## src/rtl/firebird7_in_gate1_ijtag_host_pkg.sv

```systemverilog
// Shared types and constants for the firebird7 IJTAG host.
package firebird7_in_gate1_ijtag_host_pkg;

    localparam int MAX_LEN_DEF = 64;
    localparam int LEN_W       = 7;

    typedef enum logic [2:0] {
        IDLE    = 3'd0,
        CAPTURE = 3'd1,
        SHIFT   = 3'd2,
        UPDATE  = 3'd3,
        RESP    = 3'd4
    } state_e;

    // Requested shift count clipped to the width of the data registers.
    function automatic logic [LEN_W-1:0] clip_len(input logic [LEN_W-1:0] len, input int max_len);
        if (int'(len) > max_len) return LEN_W'(max_len);
        return len;
    endfunction

endpackage

```

## src/rtl/firebird7_in_gate1_ijtag_host_drv.sv

```systemverilog
// Negedge retiming stage for the IJTAG drives, so the target sees stable
// levels half a cycle before its sampling posedge.
module firebird7_in_gate1_ijtag_host_drv (
    input  logic clk_i,
    input  logic rst_ni,
    input  logic sel_i,
    input  logic ce_i,
    input  logic se_i,
    input  logic ue_i,
    input  logic si_i,
    output logic sel_o,
    output logic ce_o,
    output logic se_o,
    output logic ue_o,
    output logic si_o
);

    always_ff @(negedge clk_i or negedge rst_ni) begin
        if (!rst_ni) begin
            sel_o <= 1'b0;
            ce_o  <= 1'b0;
            se_o  <= 1'b0;
            ue_o  <= 1'b0;
            si_o  <= 1'b0;
        end else begin
            sel_o <= sel_i;
            ce_o  <= ce_i;
            se_o  <= se_i;
            ue_o  <= ue_i;
            si_o  <= si_i;
        end
    end

endmodule

```

## src/rtl/firebird7_in_gate1_ijtag_host.sv

```systemverilog
// IJTAG host: runs one capture/shift/update transaction per command.
// Optional saturating transaction counter: FIREBIRD7_IJTAG_HOST_TXN_COUNT_EN.
module firebird7_in_gate1_ijtag_host
    import firebird7_in_gate1_ijtag_host_pkg::*;
#(
    parameter int MAX_LEN = MAX_LEN_DEF
) (
    input  logic               ijtag_tck,
    input  logic               ijtag_reset,
    input  logic               cmd_valid,
    output logic               cmd_ready,
    input  logic [LEN_W-1:0]   cmd_len,
    input  logic [MAX_LEN-1:0] cmd_data,
    input  logic               cmd_capture,
    input  logic               cmd_update,
    output logic               rsp_valid,
    input  logic               rsp_ready,
    output logic [MAX_LEN-1:0] rsp_data,
    output logic               ijtag_sel,
    output logic               ijtag_ce,
    output logic               ijtag_se,
    output logic               ijtag_ue,
    output logic               ijtag_si,
    input  logic               ijtag_so,
    output logic [15:0]        txn_count
);

    state_e             state_q;
    logic [MAX_LEN-1:0] data_q;
    logic [MAX_LEN-1:0] mask_q;
    logic [MAX_LEN-1:0] rsp_q;
    logic [LEN_W-1:0]   len_q;
    logic [LEN_W-1:0]   cnt_q;
    logic               update_q;
    logic [LEN_W-1:0]   eff_len;

    assign eff_len = clip_len(cmd_len, MAX_LEN);

    // data_q shifts out LSB first; mask_q is a one-hot pointer to the rsp bit being filled.
    always_ff @(posedge ijtag_tck or negedge ijtag_reset) begin
        if (!ijtag_reset) begin
            state_q  <= IDLE;
            data_q   <= '0;
            mask_q   <= '0;
            rsp_q    <= '0;
            len_q    <= '0;
            cnt_q    <= '0;
            update_q <= 1'b0;
        end else begin
            case (state_q)
                IDLE: begin
                    if (cmd_valid) begin
                        data_q   <= cmd_data;
                        mask_q   <= MAX_LEN'(1);
                        rsp_q    <= '0;
                        len_q    <= eff_len;
                        cnt_q    <= '0;
                        update_q <= cmd_update;
                        if (cmd_capture)          state_q <= CAPTURE;
                        else if (eff_len != '0)   state_q <= SHIFT;
                        else if (cmd_update)      state_q <= UPDATE;
                        else                      state_q <= RESP;
                    end
                end
                CAPTURE: begin
                    if (len_q != '0)   state_q <= SHIFT;
                    else if (update_q) state_q <= UPDATE;
                    else               state_q <= RESP;
                end
                SHIFT: begin
                    data_q <= data_q >> 1;
                    mask_q <= mask_q << 1;
                    if (ijtag_so) rsp_q <= rsp_q | mask_q;
                    cnt_q  <= cnt_q + LEN_W'(1);
                    if (cnt_q == len_q - LEN_W'(1)) state_q <= update_q ? UPDATE : RESP;
                end
                UPDATE: state_q <= RESP;
                RESP: begin
                    if (rsp_ready) state_q <= IDLE;
                end
                default: state_q <= IDLE;
            endcase
        end
    end

    assign cmd_ready = (state_q == IDLE);
    assign rsp_valid = (state_q == RESP);
    assign rsp_data  = rsp_q;

    firebird7_in_gate1_ijtag_host_drv u_drv (
        .clk_i  (ijtag_tck),
        .rst_ni (ijtag_reset),
        .sel_i  ((state_q == CAPTURE) || (state_q == SHIFT) || (state_q == UPDATE)),
        .ce_i   (state_q == CAPTURE),
        .se_i   (state_q == SHIFT),
        .ue_i   (state_q == UPDATE),
        .si_i   ((state_q == SHIFT) && data_q[0]),
        .sel_o  (ijtag_sel),
        .ce_o   (ijtag_ce),
        .se_o   (ijtag_se),
        .ue_o   (ijtag_ue),
        .si_o   (ijtag_si)
    );

`ifdef FIREBIRD7_IJTAG_HOST_TXN_COUNT_EN
    logic [15:0] txn_q;

    always_ff @(posedge ijtag_tck or negedge ijtag_reset) begin
        if (!ijtag_reset) begin
            txn_q <= '0;
        end else if ((state_q == RESP) && rsp_ready && (txn_q != 16'hFFFF)) begin
            txn_q <= txn_q + 16'd1;
        end
    end

    assign txn_count = txn_q;
`else
    assign txn_count = 16'h0000;
`endif

endmodule

```

## config.mk

```make
export PLATFORM = ihp-sg13g2
export DESIGN_NAME = firebird7_in_gate1_ijtag_host
export DESIGN_NICKNAME = d
export VERILOG_FILES = /design/src/rtl/firebird7_in_gate1_ijtag_host_pkg.sv /design/src/rtl/firebird7_in_gate1_ijtag_host_drv.sv /design/src/rtl/firebird7_in_gate1_ijtag_host.sv
export SDC_FILE = /design/constraint.sdc
export NUM_CORES = 1
export LEC_CHECK = 0
export BUFFER_PORTS_ARGS = -buffer_cell sg13g2_buf_2
export CAP_MARGIN = 25
export CORE_AREA = 20 20 198 201
export DETAILED_ROUTE_END_ITERATION = 8
export DIE_AREA = 0 0 218 221
export GPL_ROUTABILITY_DRIVEN = 0
export HOLD_SLACK_MARGIN = 0.1
export PLACE_DENSITY = 0.8
export SLEW_MARGIN = 20
export SYNTH_ARGS = -nofsm -noshare
export SYNTH_HDL_FRONTEND = slang
export SYNTH_HIERARCHICAL = 1
export SYNTH_SLANG_ARGS = --single-unit
```

## constraint.sdc

```tcl
create_clock -name ijtag_tck -period 1.95 [get_ports ijtag_tck]
set_clock_uncertainty 0.2 [all_clocks]
set_input_delay 0.195 -clock ijtag_tck [delete_from_list [all_inputs] [get_ports ijtag_tck]]
set_output_delay 0.195 -clock ijtag_tck [all_outputs]
set_load 0.05 [all_outputs]
```

==> results.md, run 1 <==
- The clock tree synthesis step divided the H-tree into 2 levels.
- The least setup slack across all paths after layout is -0.0265 ns.
- The floorplan has 47 rows.
- The layout has 1232 filler cells.
- The initial detailed-routing violation count is 478.
- The net switching power of the design is 3.94 mW.
- The number of antenna diodes in the final layout is 0.
- Sorting the synthesized cells by area gives the leading types as sg13g2_dfrbpq_1 (63%), sg13g2_a21oi_1 (7.3%), sg13g2_a22oi_1 (4.4%).
- The worst-case headroom to the max-slew limit is 87.3%.
- Per report_power, the sequential group accounts for 49.3% of the total.
- The via count of the first global-routing pass is 8731.
- The latest clock arrival within the worst-skew pair is around 0.30 ns.
- After legalization and detailed placement, the total HPWL measured 24400 um.
- In this run the biggest area consumer among cell types represents around 63% of the synthesized area.
- Setup repair after global routing could not meet its margin everywhere.
- The critical-path maximum fanout is 1.
- Power comes to roughly 15 mW.
- The antenna violation net count after detailed routing is 0.
- The worst setup path is of the reg2out kind.
- The area growth from synthesis to layout is 38.3%.
- The mean post-synth cell area is 17.9 um2.
- The CTS tree is built.
- The largest net degree at the start of global routing is 9.
- The routed design uses between 15000 and 20000 um of Metal3 wire.
- The number of hold-slack violations in the final timing report is 0.
- After detailed routing, the number of remaining DRC violations is 0.
- In the detailed route, the total length drawn on Metal4 is ~2100 um.
- Summed over all layers, the routed wires come to 39400 um.
- The post-route worst hold slack is 0.0964 ns.
- The path class of the tightest hold or removal check is reg2reg.
- The post-layout instance area is around 23000 um2.
- The worst slack at placement is 0.108 ns.
- The register-to-register path setup slack is 0.10 ns.
- The number of register bits inferred by synthesis is 215.
- The initial utilization of the core area, before any placement, comes to a little over half.
- The number of buffers created by CTS is 32.
- Global routing used between 10% and 20% of the available tracks.
- The number of max-cap violations is 0.
- The number of buffers between clock root and the deepest sink is 3.
- The fraction of layout instances using a drive strength above 1 is 17.3%.
- The number of tapcells is 0.
- The floorplan die area is 48200 um2.
- The initial antenna violation count is 0.
- The width of the die is ~220 um.
- IR analysis of the VDD net gives a maximum drop of 11100 uV.
- Dividing the detail-routed wire length by the instance count gives 28.8 um.
- STA classifies the critical path endpoint as a primary output.
- The part of the Yosys area used for sequential elements is 62.9%.
- The first-pass GRT wire length is 61000 um.
- The final count of pins violating max slew was 0.
- The number of different library cells in the post-synthesis netlist is 34.
- After routing, the total negative slack on setup checks comes to -0.0820 ns.
- The critical path data arrival time is roughly 1.6 ns.
- The slew of the pin with the lowest slew margin is 0.317 ns.
- The final reports fail on setup timing.
- The largest individual stage delay along the critical path comes from the cell sg13g2_dfrbpq_2.
- The floorplan step defined a core boundary enclosing 31600 um2.
- The number of port buffers is ~150.
- Walking the worst path, the cells encountered are buf_8.
- The root buffer cell chosen for the clock tree is sg13g2_buf_8.
- The data required time of the worst path is 1.55 ns.
- The post-layout utilization of the core is about 73%.
- Before antenna repair, the detailed router went through 4 iterations.
- The cell type contributing the most total cell area after synthesis is sg13g2_dfrbpq_1.
- The net count of the finished layout is 1448.
- The internal power is 11.5 mW.
- The placed instances occupy a cell area of between 15000 and 20000 um2.
- The TritonCTS sink count is 215.
- Including well taps, the total number of placed cells is 1154.
- The flow ran to the end, but the final reports show violations.
- The count of warnings emitted by yosys is 4.
- Of the total power, combinational logic draws between 20 and 30%.
- 165 I/O pins were placed.
- Clock-pin slew was measured on the worst setup and hold paths at 0.03 ns.
- The number of instances in the synthesized netlist is approximately 930.
- Setup violations remaining at the end of the flow were counted as 5.
- The category of the worst setup path launch point is a flop.
- In this run the power density over the cells is 667 nW/um2.
- The clock power share is 22.8%.
- The die outline height is roughly 220 um.
- The total leakage power is 752 nW.
- The post-synthesis instance area is 16800 um2.
- The number of non-filler instances in the completed layout is 1370.
- The predominant post-synthesis flop cell is sg13g2_dfrbpq_1.
- The vias after detailed routing is around 8300.
- After global routing the overflow that remains totals 0.
- The number of buffers and inverters on the critical path is 1.
- The via density per instance is a little over 6.
- The max-fanout violation count was 0.
- The switching fraction of total power is 25.5%.
- For this run, the slowest stage of the critical path takes 0.19 ns.
- In the final routing, the length of wire on Metal2 measures 20700 um.
- The cell family with the largest share of critical-path delay is flip-flops.
==> registers in the layout (all words and copies together), names as in the netlist, 3 cells and up <==
signal	flops
len_q	7
mask_q	64
data_q	64
rsp_data	64
state_q	3
cnt_q	7
==> cell usage after synthesis, types with 2 or more instances <==
library cell	n
sg13g2_nor4_1	6
sg13g2_nand2_1	76
sg13g2_nor3_1	5
sg13g2_o21ai_1	76
sg13g2_a21oi_1	134
sg13g2_xnor2_1	5
sg13g2_and2_1	67
sg13g2_or2_1	2
sg13g2_nand3b_1	5
sg13g2_nor2b_1	7
sg13g2_buf_2	23
sg13g2_dfrbpq_1	215
sg13g2_nand2b_1	11
sg13g2_mux2_1	4
sg13g2_a21o_1	3
sg13g2_nor2_1	75
sg13g2_a22oi_1	68
sg13g2_buf_1	56
sg13g2_inv_1	69
sg13g2_and3_1	2
sg13g2_buf_4	4
sg13g2_nand3_1	7
sg13g2_xor2_1	3
==> area by class of cell <==
class                      count  area, um2  share of cell area [%]
clock buffer                  33       1390                    5.99
timing repair buffer         467       5560                    24.0
sequential                   215      10500                    45.5
tie                           16        116                   0.501
inverter                      70        386                    1.67
multi-input combinational    563       5140                    22.2
clock inverter                 6       41.7                   0.180
==> metal layers <==
layer	GRT usage [%]	vias up	share of wire [%]
Metal1	-	4149	-
Metal2	27.6	3881	53
Metal3	15.9	311	42
Metal4	0.872	6	5.3
Metal5	0.0717	-	0.27
==> worst register-to-register path: cells and delay by family (launching register included) <==
kind | cells | stage delay, ns
AO/OA/AOI/OAI | 3 | 0.46
AND/OR/NAND/NOR | 2 | 0.34
buffers and inverters | 1 | 0.39
flip-flops | 1 | 0.20
multiplexers | 1 | 0.14
==> kinds of logic after synthesis <==
| logic type | Yosys count | share of synthesized area (%) |
|---|---|---|
| compound gates | 283 | 16.2 |
| simple gates | 268 | 13.3 |
| flops | 215 | 62.9 |
| buf+inv | 155 | 6.51 |
| xor+xnor | 8 | 0.693 |
| mux | 4 | 0.433 |
| other cells | 1 | 0.0433 |
==> power by group through the flow <==
stage          combinational [mW]  clock (mW)  sequential (mW)
2_1_floorplan                2.18      0.0139             7.65
3_3_place_gp                 3.15      0.0139             7.63
3_5_place_dp                 3.24      0.0139             7.65
4_1_cts                      4.07        3.54             7.59
5_1_grt                      4.67        3.71             7.67
6_report                     4.33        3.52             7.62
==> layout by cell type (no fill, tap or decap), drive strengths merged, types with 12 or more instances in the layout <==
master,n
a22oi,68
o21ai,76
nand2b,12
buf,324
and2,67
tielo,16
dfrbpq,215
nand2,77
nor2,75
dlygate4sd3,176
inv,76
a21oi,135
==> worst paths after layout <==
check,start,endpoint,cells after the start
setup / recovery,u_drv/si_o$_DFF_NN0_,ijtag_si,1
setup reg to reg,len_q[3]$_DFFE_PN0P_,state_q[2]$_DFFE_PN0P_,7
min in group asynchronous,ijtag_reset,data_q[12]$_DFFE_PN0P_,2
max in group asynchronous,ijtag_reset,rsp_data[5]$_DFFE_PN0P_,6
hold reg to reg,data_q[51]$_DFFE_PN0P_,data_q[51]$_DFFE_PN0P_,2
hold / removal,data_q[51]$_DFFE_PN0P_,data_q[51]$_DFFE_PN0P_,2
==> timing repair <==
action / in CTS / in global routing
hold endpoints to repair: 117 / 0
hold buffers: 176 / 0
pin swaps: 0 / 3
setup buffers: 0 / 2
endpoints found under the setup margin: 5 / 26
gates cloned: 0 / 0
gates resized for setup: 14 / 13
Power figures use the tool's default switching activity.
==> inputs of run 2 (changes only) <==
--- a/config.mk
+++ b/config.mk
@@ -16,5 +16,4 @@
 export SLEW_MARGIN = 20
 export SYNTH_ARGS = -nofsm -noshare
 export SYNTH_HDL_FRONTEND = slang
-export SYNTH_HIERARCHICAL = 1
 export SYNTH_SLANG_ARGS = --single-unit
==> run 2 against run 1 <==
The flow still finishes with violations (setup timing). Critical path depth is the same. Wire length grew 0.40%. Power grew 0.47%. Synthesized area is essentially flat. Via count shrank 0.18%. Sequential cell count is the same.
==> results.md, run 2 <==
- Setup repair after global routing could not meet its margin everywhere.
- In the detailed route, the total length drawn on Metal4 is roughly 2200 um.
- The number of different library cells in the post-synthesis netlist is 33.
- The predominant post-synthesis flop cell is sg13g2_dfrbpq_1.
- The number of instances in the synthesized netlist is 934.
- The repair_antennas step left the layout with diodes totalling 0.
- The worst setup path is launched from a flop.
- The TritonCTS sink count is ~220.
- Setup violations remaining at the end of the flow were counted as 5.
- The buffer cell driving the clock tree root is sg13g2_buf_8.
- The commonest cells after synthesis are sg13g2_dfrbpq_1 (215), sg13g2_a21oi_1 (134), sg13g2_nand2_1 (76), sg13g2_o21ai_1 (76), sg13g2_nor2_1 (75).
- The total negative setup slack is -0.129 ns.
- The number of buffers and inverters on the critical path is 1.
- The DRC violation count after routing is 0.
- The critical path goes through buf_8.
- Before antenna repair, the detailed router went through 5 iterations.
- Of the synthesized area, sequential elements account for 62.8%.
- The Metal2 routed wirelength after detailed routing is 20900 um.
- The detailed router used layers up to and including Metal5.
- The run finished, with violations left.
- The die is 218 um wide.
- The most common cell in the synthesized netlist is sg13g2_dfrbpq_1.
- The final count of pins violating max slew was 0.
- The H-tree depth is 2.
- The number of buffers between clock root and the deepest sink is 3.
- The total overflow reported by the global router is 0.
- Cells with a size suffix above 1 make up between 15 and 20% of the layout.
- Along the worst path, the maximum fanout reaches 1.
- The Metal3 wirelength from detailed routing is 16400 um.
- The via density per instance is about 6.1.
- The number of port buffers is 148.
- The HPWL after detailed placement is 24600 um.
- For this run, the slowest stage of the critical path takes 0.19 ns.
- The classification of the worst-slack hold path is reg2reg.
- The largest net degree at the start of global routing is 9.
- At the pin with the least slew margin, the transition time is 0.326 ns.
- The number of register bits inferred by synthesis is 215.
- The sort of element at the end of the critical path is a primary output.
- The total power of the final layout is about 16 mW.
- The number of hold-slack violations in the final timing report is 0.
- The number of tapcells is 0.
- The analysis attributes to cell leakage a power of 758 nW.
- The net count of the finished layout is 1439.
- The latest clock arrival within the worst-skew pair is 0.30 ns.
- The number of ports placed on the die boundary is 165.
- The data required time of the worst path is ~1.6 ns.
- After synthesis, the cell types taking the most area are sg13g2_dfrbpq_1 (63%), sg13g2_a21oi_1 (7.3%), sg13g2_a22oi_1 (4.4%).
- Measured against its own limit, the worst slew margin works out to 87.0%.
- The worst setup path is of the reg2out kind.
- The area share of the largest cell type after synthesis is 62.8%.
- The sum of routed wire length over all layers is 39600 um.
- The mean post-synth cell area is 17.9 um2.
- The max-fanout violation count is 0.
- The cell type contributing the most total cell area after synthesis is sg13g2_dfrbpq_1.
- The library cell used most frequently in the layout, excluding fill and tap cells, is sg13g2_dfrbpq_1.
- In this run the cell area of the synthesized design comes to 16800 um2.
- The via count of the first global-routing pass is 8622.
- The core region is 31600 um2.
- The checks that failed: setup timing.
- The average routed wire per standard cell is 29.1 um.
- The area growth from synthesis to layout is 36.8%.
- The global-route total usage across every layer is 10.7%.
- TritonCTS built the clock tree.
- The initial antenna violation count came to 0.
- The die is between 200 and 250 um tall.
- The initial detailed-routing violation count is about 500.
- The kind of cell with the highest combined delay along the critical path is flip-flops.
- The critical path data arrival time is between 1.5 and 2 ns.
- For this configuration, the core starts out at a cell density of between 50 and 60%.
- The count of warnings emitted by yosys is 1.
- The floorplan die area is 48200 um2.
- Detailed routing inserted a total of 8332 vias.
- On the final layout, the worst hold slack is around 0.095 ns.
- Cells fill 72.7% of the core in the end.
- The cell row count is 47.
- The largest individual stage delay along the critical path comes from the cell sg13g2_dfrbpq_2.
- Leaving out fill and tap cells, the most frequent cells in the layout are sg13g2_dfrbpq_1 (210), sg13g2_dlygate4sd3_1 (172), sg13g2_buf_2 (166), sg13g2_a21oi_1 (134), sg13g2_buf_1 (110).
- After layout, the worst setup slack is -0.0335 ns.
- The clock-pin slew of the registers on the worst-case setup and hold paths is ~0.030 ns.
- Across the run, the number of max-cap violations was 0.
- Buffers inserted during clock tree synthesis total 32.
- The antenna violation net count after detailed routing is 0.
- The power density over the cells is 677 nW/um2.
- Across the VDD grid, the largest voltage drop is 10400 uV.
- The first-pass GRT wire length is 60900 um.
run 2: cell types whose count changed in the layout (fill, tap and decap cells not counted), moves of 4 or more:
cell / previous run / this run
sg13g2_buf_8: 21 / 14
sg13g2_inv_1: 70 / 75
sg13g2_inv_2: 5 / 0
sg13g2_dlygate4sd3_1: 176 / 172
run 2: path summary, 6_finish.rpt:
kind                                          start                  endpoint  slack, ns  cells after the start
max in group asynchronous               ijtag_reset    data_q[44]$_DFFE_PN0P_       0.56                      6
max reg2reg                    len_q[1]$_DFFE_PN0P_    state_q[1]$_DFFE_PN0P_       0.02                      8
min in group asynchronous               ijtag_reset  rsp_data[43]$_DFFE_PN0P_       0.12                      2
max                            u_drv.se_o$_DFF_NN0_                  ijtag_se      -0.03                      1
min                        rsp_data[19]$_DFFE_PN0P_  rsp_data[19]$_DFFE_PN0P_       0.09                      2
min reg2reg                rsp_data[19]$_DFFE_PN0P_  rsp_data[19]$_DFFE_PN0P_       0.09                      2
run 2: area by class of cell:
type / count / area (um2)
sequential: 215 / 10500
timing repair buffer: 458 / 5340
clock buffer: 33 / 1390
clock inverter: 6 / 32.7
multi-input combinational: 563 / 5130
inverter: 70 / 386
fill: 1255 / 8610
tie: 16 / 116
run 2: through the flow:
step / setup WS (ns) / cells / area (um2)
2_1_floorplan: -0.00990 / 949 / 16900
5_1_grt: -0.0871 / 1361 / 22900
3_5_place_dp: 0.141 / 1148 / 18600
6_report: -0.0335 / 1361 / 22900
3_3_place_gp: 0.165 / 1145 / 18600
4_1_cts: -0.0604 / 1358 / 22900
run 2: kinds of logic after synthesis:
kind of cell | count (synthesis) | share of synthesized area (%)
simple gates | 268 | 13.3
buf+inv | 155 | 6.55
other cells | 1 | 0.0433
flops | 215 | 62.8
compound gates | 283 | 16.2
mux | 4 | 0.433
xor+xnor | 8 | 0.693
run 2: power by group:
group          switching [mW]  internal (mW)
clock                    1.25           2.27
combinational            2.33           2.04
sequential              0.393           7.26
run 2: what timing repair did:
action                     in CTS  in global routing
hold buffers                  172                  0
cloned                          0                  0
gates resized for setup        14                 12
setup endpoints to repair       5                 41
setup buffers                   0                  3
pin swaps                       0                  2
hold endpoints to repair      115                  0
run 2: routing by layer:
layer | global-route usage (%) | vias up
Metal5 | 0 | -
Metal4 | 1.12 | 5
Metal3 | 15.7 | 294
Metal2 | 27.6 | 3902
Metal1 | - | 4131
==> inputs of run 3 (changes only) <==
--- a/config.mk
+++ b/config.mk
@@ -5,6 +5,7 @@
 export SDC_FILE = /design/constraint.sdc
 export NUM_CORES = 1
 export LEC_CHECK = 0
+export ABC_AREA = 1
 export BUFFER_PORTS_ARGS = -buffer_cell sg13g2_buf_2
 export CAP_MARGIN = 25
 export CORE_AREA = 20 20 198 201
@@ -12,7 +13,7 @@
 export DIE_AREA = 0 0 218 221
 export GPL_ROUTABILITY_DRIVEN = 0
 export HOLD_SLACK_MARGIN = 0.1
-export PLACE_DENSITY = 0.8
+export PLACE_DENSITY = 0.79
 export SLEW_MARGIN = 20
 export SYNTH_ARGS = -nofsm -noshare
 export SYNTH_HDL_FRONTEND = slang
==> run 3 against run 2 <==
Combinational power about the same. Clock power barely moved. The flow still finishes with violations (setup timing). Hold slack worse by 0.0028 ns. Register-to-register slack better by 0.05 ns.
==> results.md, run 3 <==
- The number of buffers between clock root and the deepest sink is 3.
- The number of hold-slack violations in the final timing report was 0.
- Measured on the finished design, the core utilization comes to 72.4%.
- The delay of the slowest cell on the worst path is 0.19 ns.
- IR analysis of the VDD net gives a maximum drop of roughly 11000 uV.
- The cell family contributing the most delay on the critical path is flip-flops.
- The top cell types in the final layout, fill and taps aside, are sg13g2_dfrbpq_1 (210), sg13g2_buf_2 (160), sg13g2_dlygate4sd3_1 (158), sg13g2_a21oi_1 (136), sg13g2_nand2_1 (135).
- The region available for standard cell placement spans 31600 um2.
- The HPWL after detailed placement is 25000 um.
- The sum of routed wire length over all layers is 37600 um.
- The worst setup path is captured at a primary output.
- The worst-case headroom to the max-slew limit is 89.8%.
- Counting distinct cell types in the post-synthesis netlist gives 24.
- After synthesis, the most frequently instantiated cells are sg13g2_dfrbpq_1 (215), sg13g2_a21oi_1 (136), sg13g2_nand2_1 (136).
- Setup repair after global routing could not meet its margin everywhere.
- For this run, the number of Yosys warnings is 1.
- The flow ran to the end, but the final reports show violations.
- The critical path is of the reg2out type.
- Sequential cells were found to cover 62.6% of the synthesized design area.
- For the worst-skew pair, the clock arrives at the later sink with an insertion delay of 0.30 ns.
- The number of register bits inferred by synthesis is 215.
- The total overflow left after global routing is 0.
- Global routing consumed, on the Metal2 layer, 27.3% of the routing resources.
- After the first detailed-routing iteration, the DRC count stood at 453.
- After synthesis, the cell types taking the most area are sg13g2_dfrbpq_1 (63%), sg13g2_a21oi_1 (7.3%), sg13g2_o21ai_1 (5.9%).
- The startpoint of the most critical hold path is data_q[51]$_DFFE_PN0P_.
- The top cell type by area accounts for 62.6% of the synthesized area.
- The area growth from synthesis to layout is 35.7%.
- The critical path goes through buf_8.
- The critical-path maximum fanout is 1.
- The layer flagged by global routing as most heavily used is Metal2.
- The tool flagged a number of max-cap violations equal to 0.
- Counting cells, the worst reg-to-reg path comes to 13.
- The net count of the finished layout is 1502.
- The floorplan step set the die width to roughly 220 um.
- Power comes to 15.4 mW.
- The worst register-to-register path begins at len_q[1]$_DFFE_PN0P_.
- The via count of the first global-routing pass was around 8400.
- The slowest library cell on the worst path is sg13g2_dfrbpq_2.
- Among all flip-flop cells after synthesis, the most frequent one is sg13g2_dfrbpq_1.
- Summed over all cells, the static leakage comes to 754 nW.
- The number of stages on the worst setup path is 1.
- The cell type contributing the most total cell area after synthesis is sg13g2_dfrbpq_1.
- Averaged over all synthesized cells, the footprint is 16.8 um2.
- The number of tapcells is 0.
- The endpoint with the worst hold slack is data_q[51]$_DFFE_PN0P_.
- The min-delay analysis places its worst path in the category reg2reg.
- The largest net degree at the start of global routing is 9.
- Dividing the detail-routed wire length by the instance count gives 26.4 um.
- The total placed cells including tap cells is between 1000 and 1500.
- The most frequent standard cell in the layout excluding fill and tap cells is sg13g2_dfrbpq_1.
- Clock-pin slew was measured on the worst setup and hold paths at about 0.030 ns.
- The via density per instance is 5.86.
- At the worst endpoint, the required time is approximately 1.6 ns.
- The detailed router placed 8346 vias in this run.
- After layout, the worst setup slack is -0.0346 ns.
- The max-fanout violation count is 0.
- The H-tree was split into 2 levels.
- The placed instances occupy a cell area of 18700 um2.
- The endpoint identified for the worst register-to-register timing path is state_q[0]$_DFFE_PN0P_.
- Clock tree synthesis found a total of 215 sinks.
- For the pin with the worst max-slew slack, the measured transition is around 0.26 ns.
- The category of the worst setup path launch point is a flop.
- The buffer cell driving the clock tree root is sg13g2_buf_8.
- The first-pass GRT wire length is 57900 um.
- During placement, the flow inserted port buffers numbering 148.
- The initial antenna violation count is 0.
- The starting density of the core is 53.4%.
- The number of buffers and inverters on the critical path is 1.
- The number of non-filler instances in the completed layout is 1424.
- The cell area that synthesis handed to floorplanning was 16800 um2.
- Summing all multi-input logic gate instances after layout gives 5200 um2.
- For this design the top-level I/O count stands at 165.
- The DRC violation count after routing is 0.
- With fillers left out, the area of the finished cells amounts to 22800 um2.
- Global routing consumed, on the Metal4 layer, less than 1% of the routing resources.
- The first detailed-routing pass ran for 4 iterations.
- The number of endpoints failing setup at the final stage is 5.
- The count of nets left with antenna violations once routing finished came out at 0.
- The global-route total usage across every layer is 10.2%.
- The final count of pins violating max slew is 0.
- The Metal3 global-route usage is 14.5%.
- For this design the ratio of total power to cell area is 676 nW/um2.
- The checks that failed: setup timing.
- The floorplan has 47 rows.
- The number of antenna cells inserted is 0.
- The register cell area after layout is 10500 um2.
- In the final layout, the share of cells above drive strength 1 is 14.9%.
- The cell count after synthesis came out at 1000.
- The die outline height is 221 um.
- The register-to-register path setup slack is 0.07 ns.
- By instance count, the leading cell after synthesis is sg13g2_dfrbpq_1.
- Buffers inserted during clock tree synthesis total 32.
- TritonCTS built the clock tree.
- The critical path data arrival time is 1.59 ns.
- Along the worst hold path, the cell count comes to 2.
- The floorplan die area is 48200 um2.
- Counting the fill cells in the layout gives around 1300.
-- run 3: where the power goes --
part | switching, mW | internal [mW] | total, mW
clock network | 1.23 | 2.27 | 3.50
logic | 2.44 | 1.89 | 4.33
registers | 0.276 | 7.33 | 7.61
-- run 3: cell type report --
type                       instances  area share (%)
timing repair buffer             446            22.1
tie                               16           0.508
multi-input combinational        615            22.8
sequential                       215            46.2
clock buffer                      33            6.08
clock inverter                     6           0.143
inverter                          93            2.23
-- run 3: per-stage QoR --
step | setup WS [ns] | setup TNS, ns | hold slack [ns]
floorplan | -0.0263 | -0.0385 | 0.0656
global placement | 0.186 | 0 | 0.0710
detailed placement | 0.135 | 0 | 0.0747
CTS | -0.0525 | -0.235 | 0.100
global route | -0.0808 | -0.397 | 0.114
finish | -0.0346 | -0.143 | 0.0917
-- run 3: what timing repair did --
action / in CTS / in global routing
setup buffers: 0 / 5
hold buffers: 158 / 0
endpoints found under the hold margin: 115 / 0
pin swaps: 0 / 2
setup endpoints to repair: 5 / 31
gates resized for setup: 11 / 20
-- run 3: routing by layer --
layer / vias up / routed length (um)
Metal1: 4229 / -
Metal3: 252 / 15200
Metal2: 3865 / 20900
Metal4: 0 / 1530
Metal5: - / 0
-- run 3: worst reg2reg max path: cells and delay by family, from the launching register on --
| kind | cells | stage delay [ns] |
|---|---|---|
| DFF | 1 | 0.19 |
| and+or+nand+nor | 11 | 0.86 |
| buffers and inverters | 2 | 0.51 |
-- run 3: kinds of logic (layout without fill, tap and decap cells) --
group / Yosys count / count (layout) / share of synthesized area, %
and+or+nand+nor: 361 / 361 / 16.9
other: 1 / 16 / 0.0431
buffers and inverters: 169 / 578 / 6.54
xor gates and xnor gates: 5 / 5 / 0.431
DFF: 215 / 215 / 62.6
AOI/OAI and AO/OA: 249 / 249 / 13.5
-- run 3: worst max-delay path by stage --
stage                           start                      to  slack, ns
2_1_floorplan  state_q[2]$_DFFE_PN0P_    u_drv.si_o$_DFF_NN0_      -0.03
3_3_place_gp              ijtag_reset    u_drv.si_o$_DFF_NN0_       0.19
3_5_place_dp              ijtag_reset  data_q[37]$_DFFE_PN0P_       0.13
4_1_cts         u_drv.sel_o$_DFF_NN0_               ijtag_sel      -0.05
5_1_grt          u_drv.si_o$_DFF_NN0_                ijtag_si      -0.08
6_report        u_drv.sel_o$_DFF_NN0_               ijtag_sel      -0.03
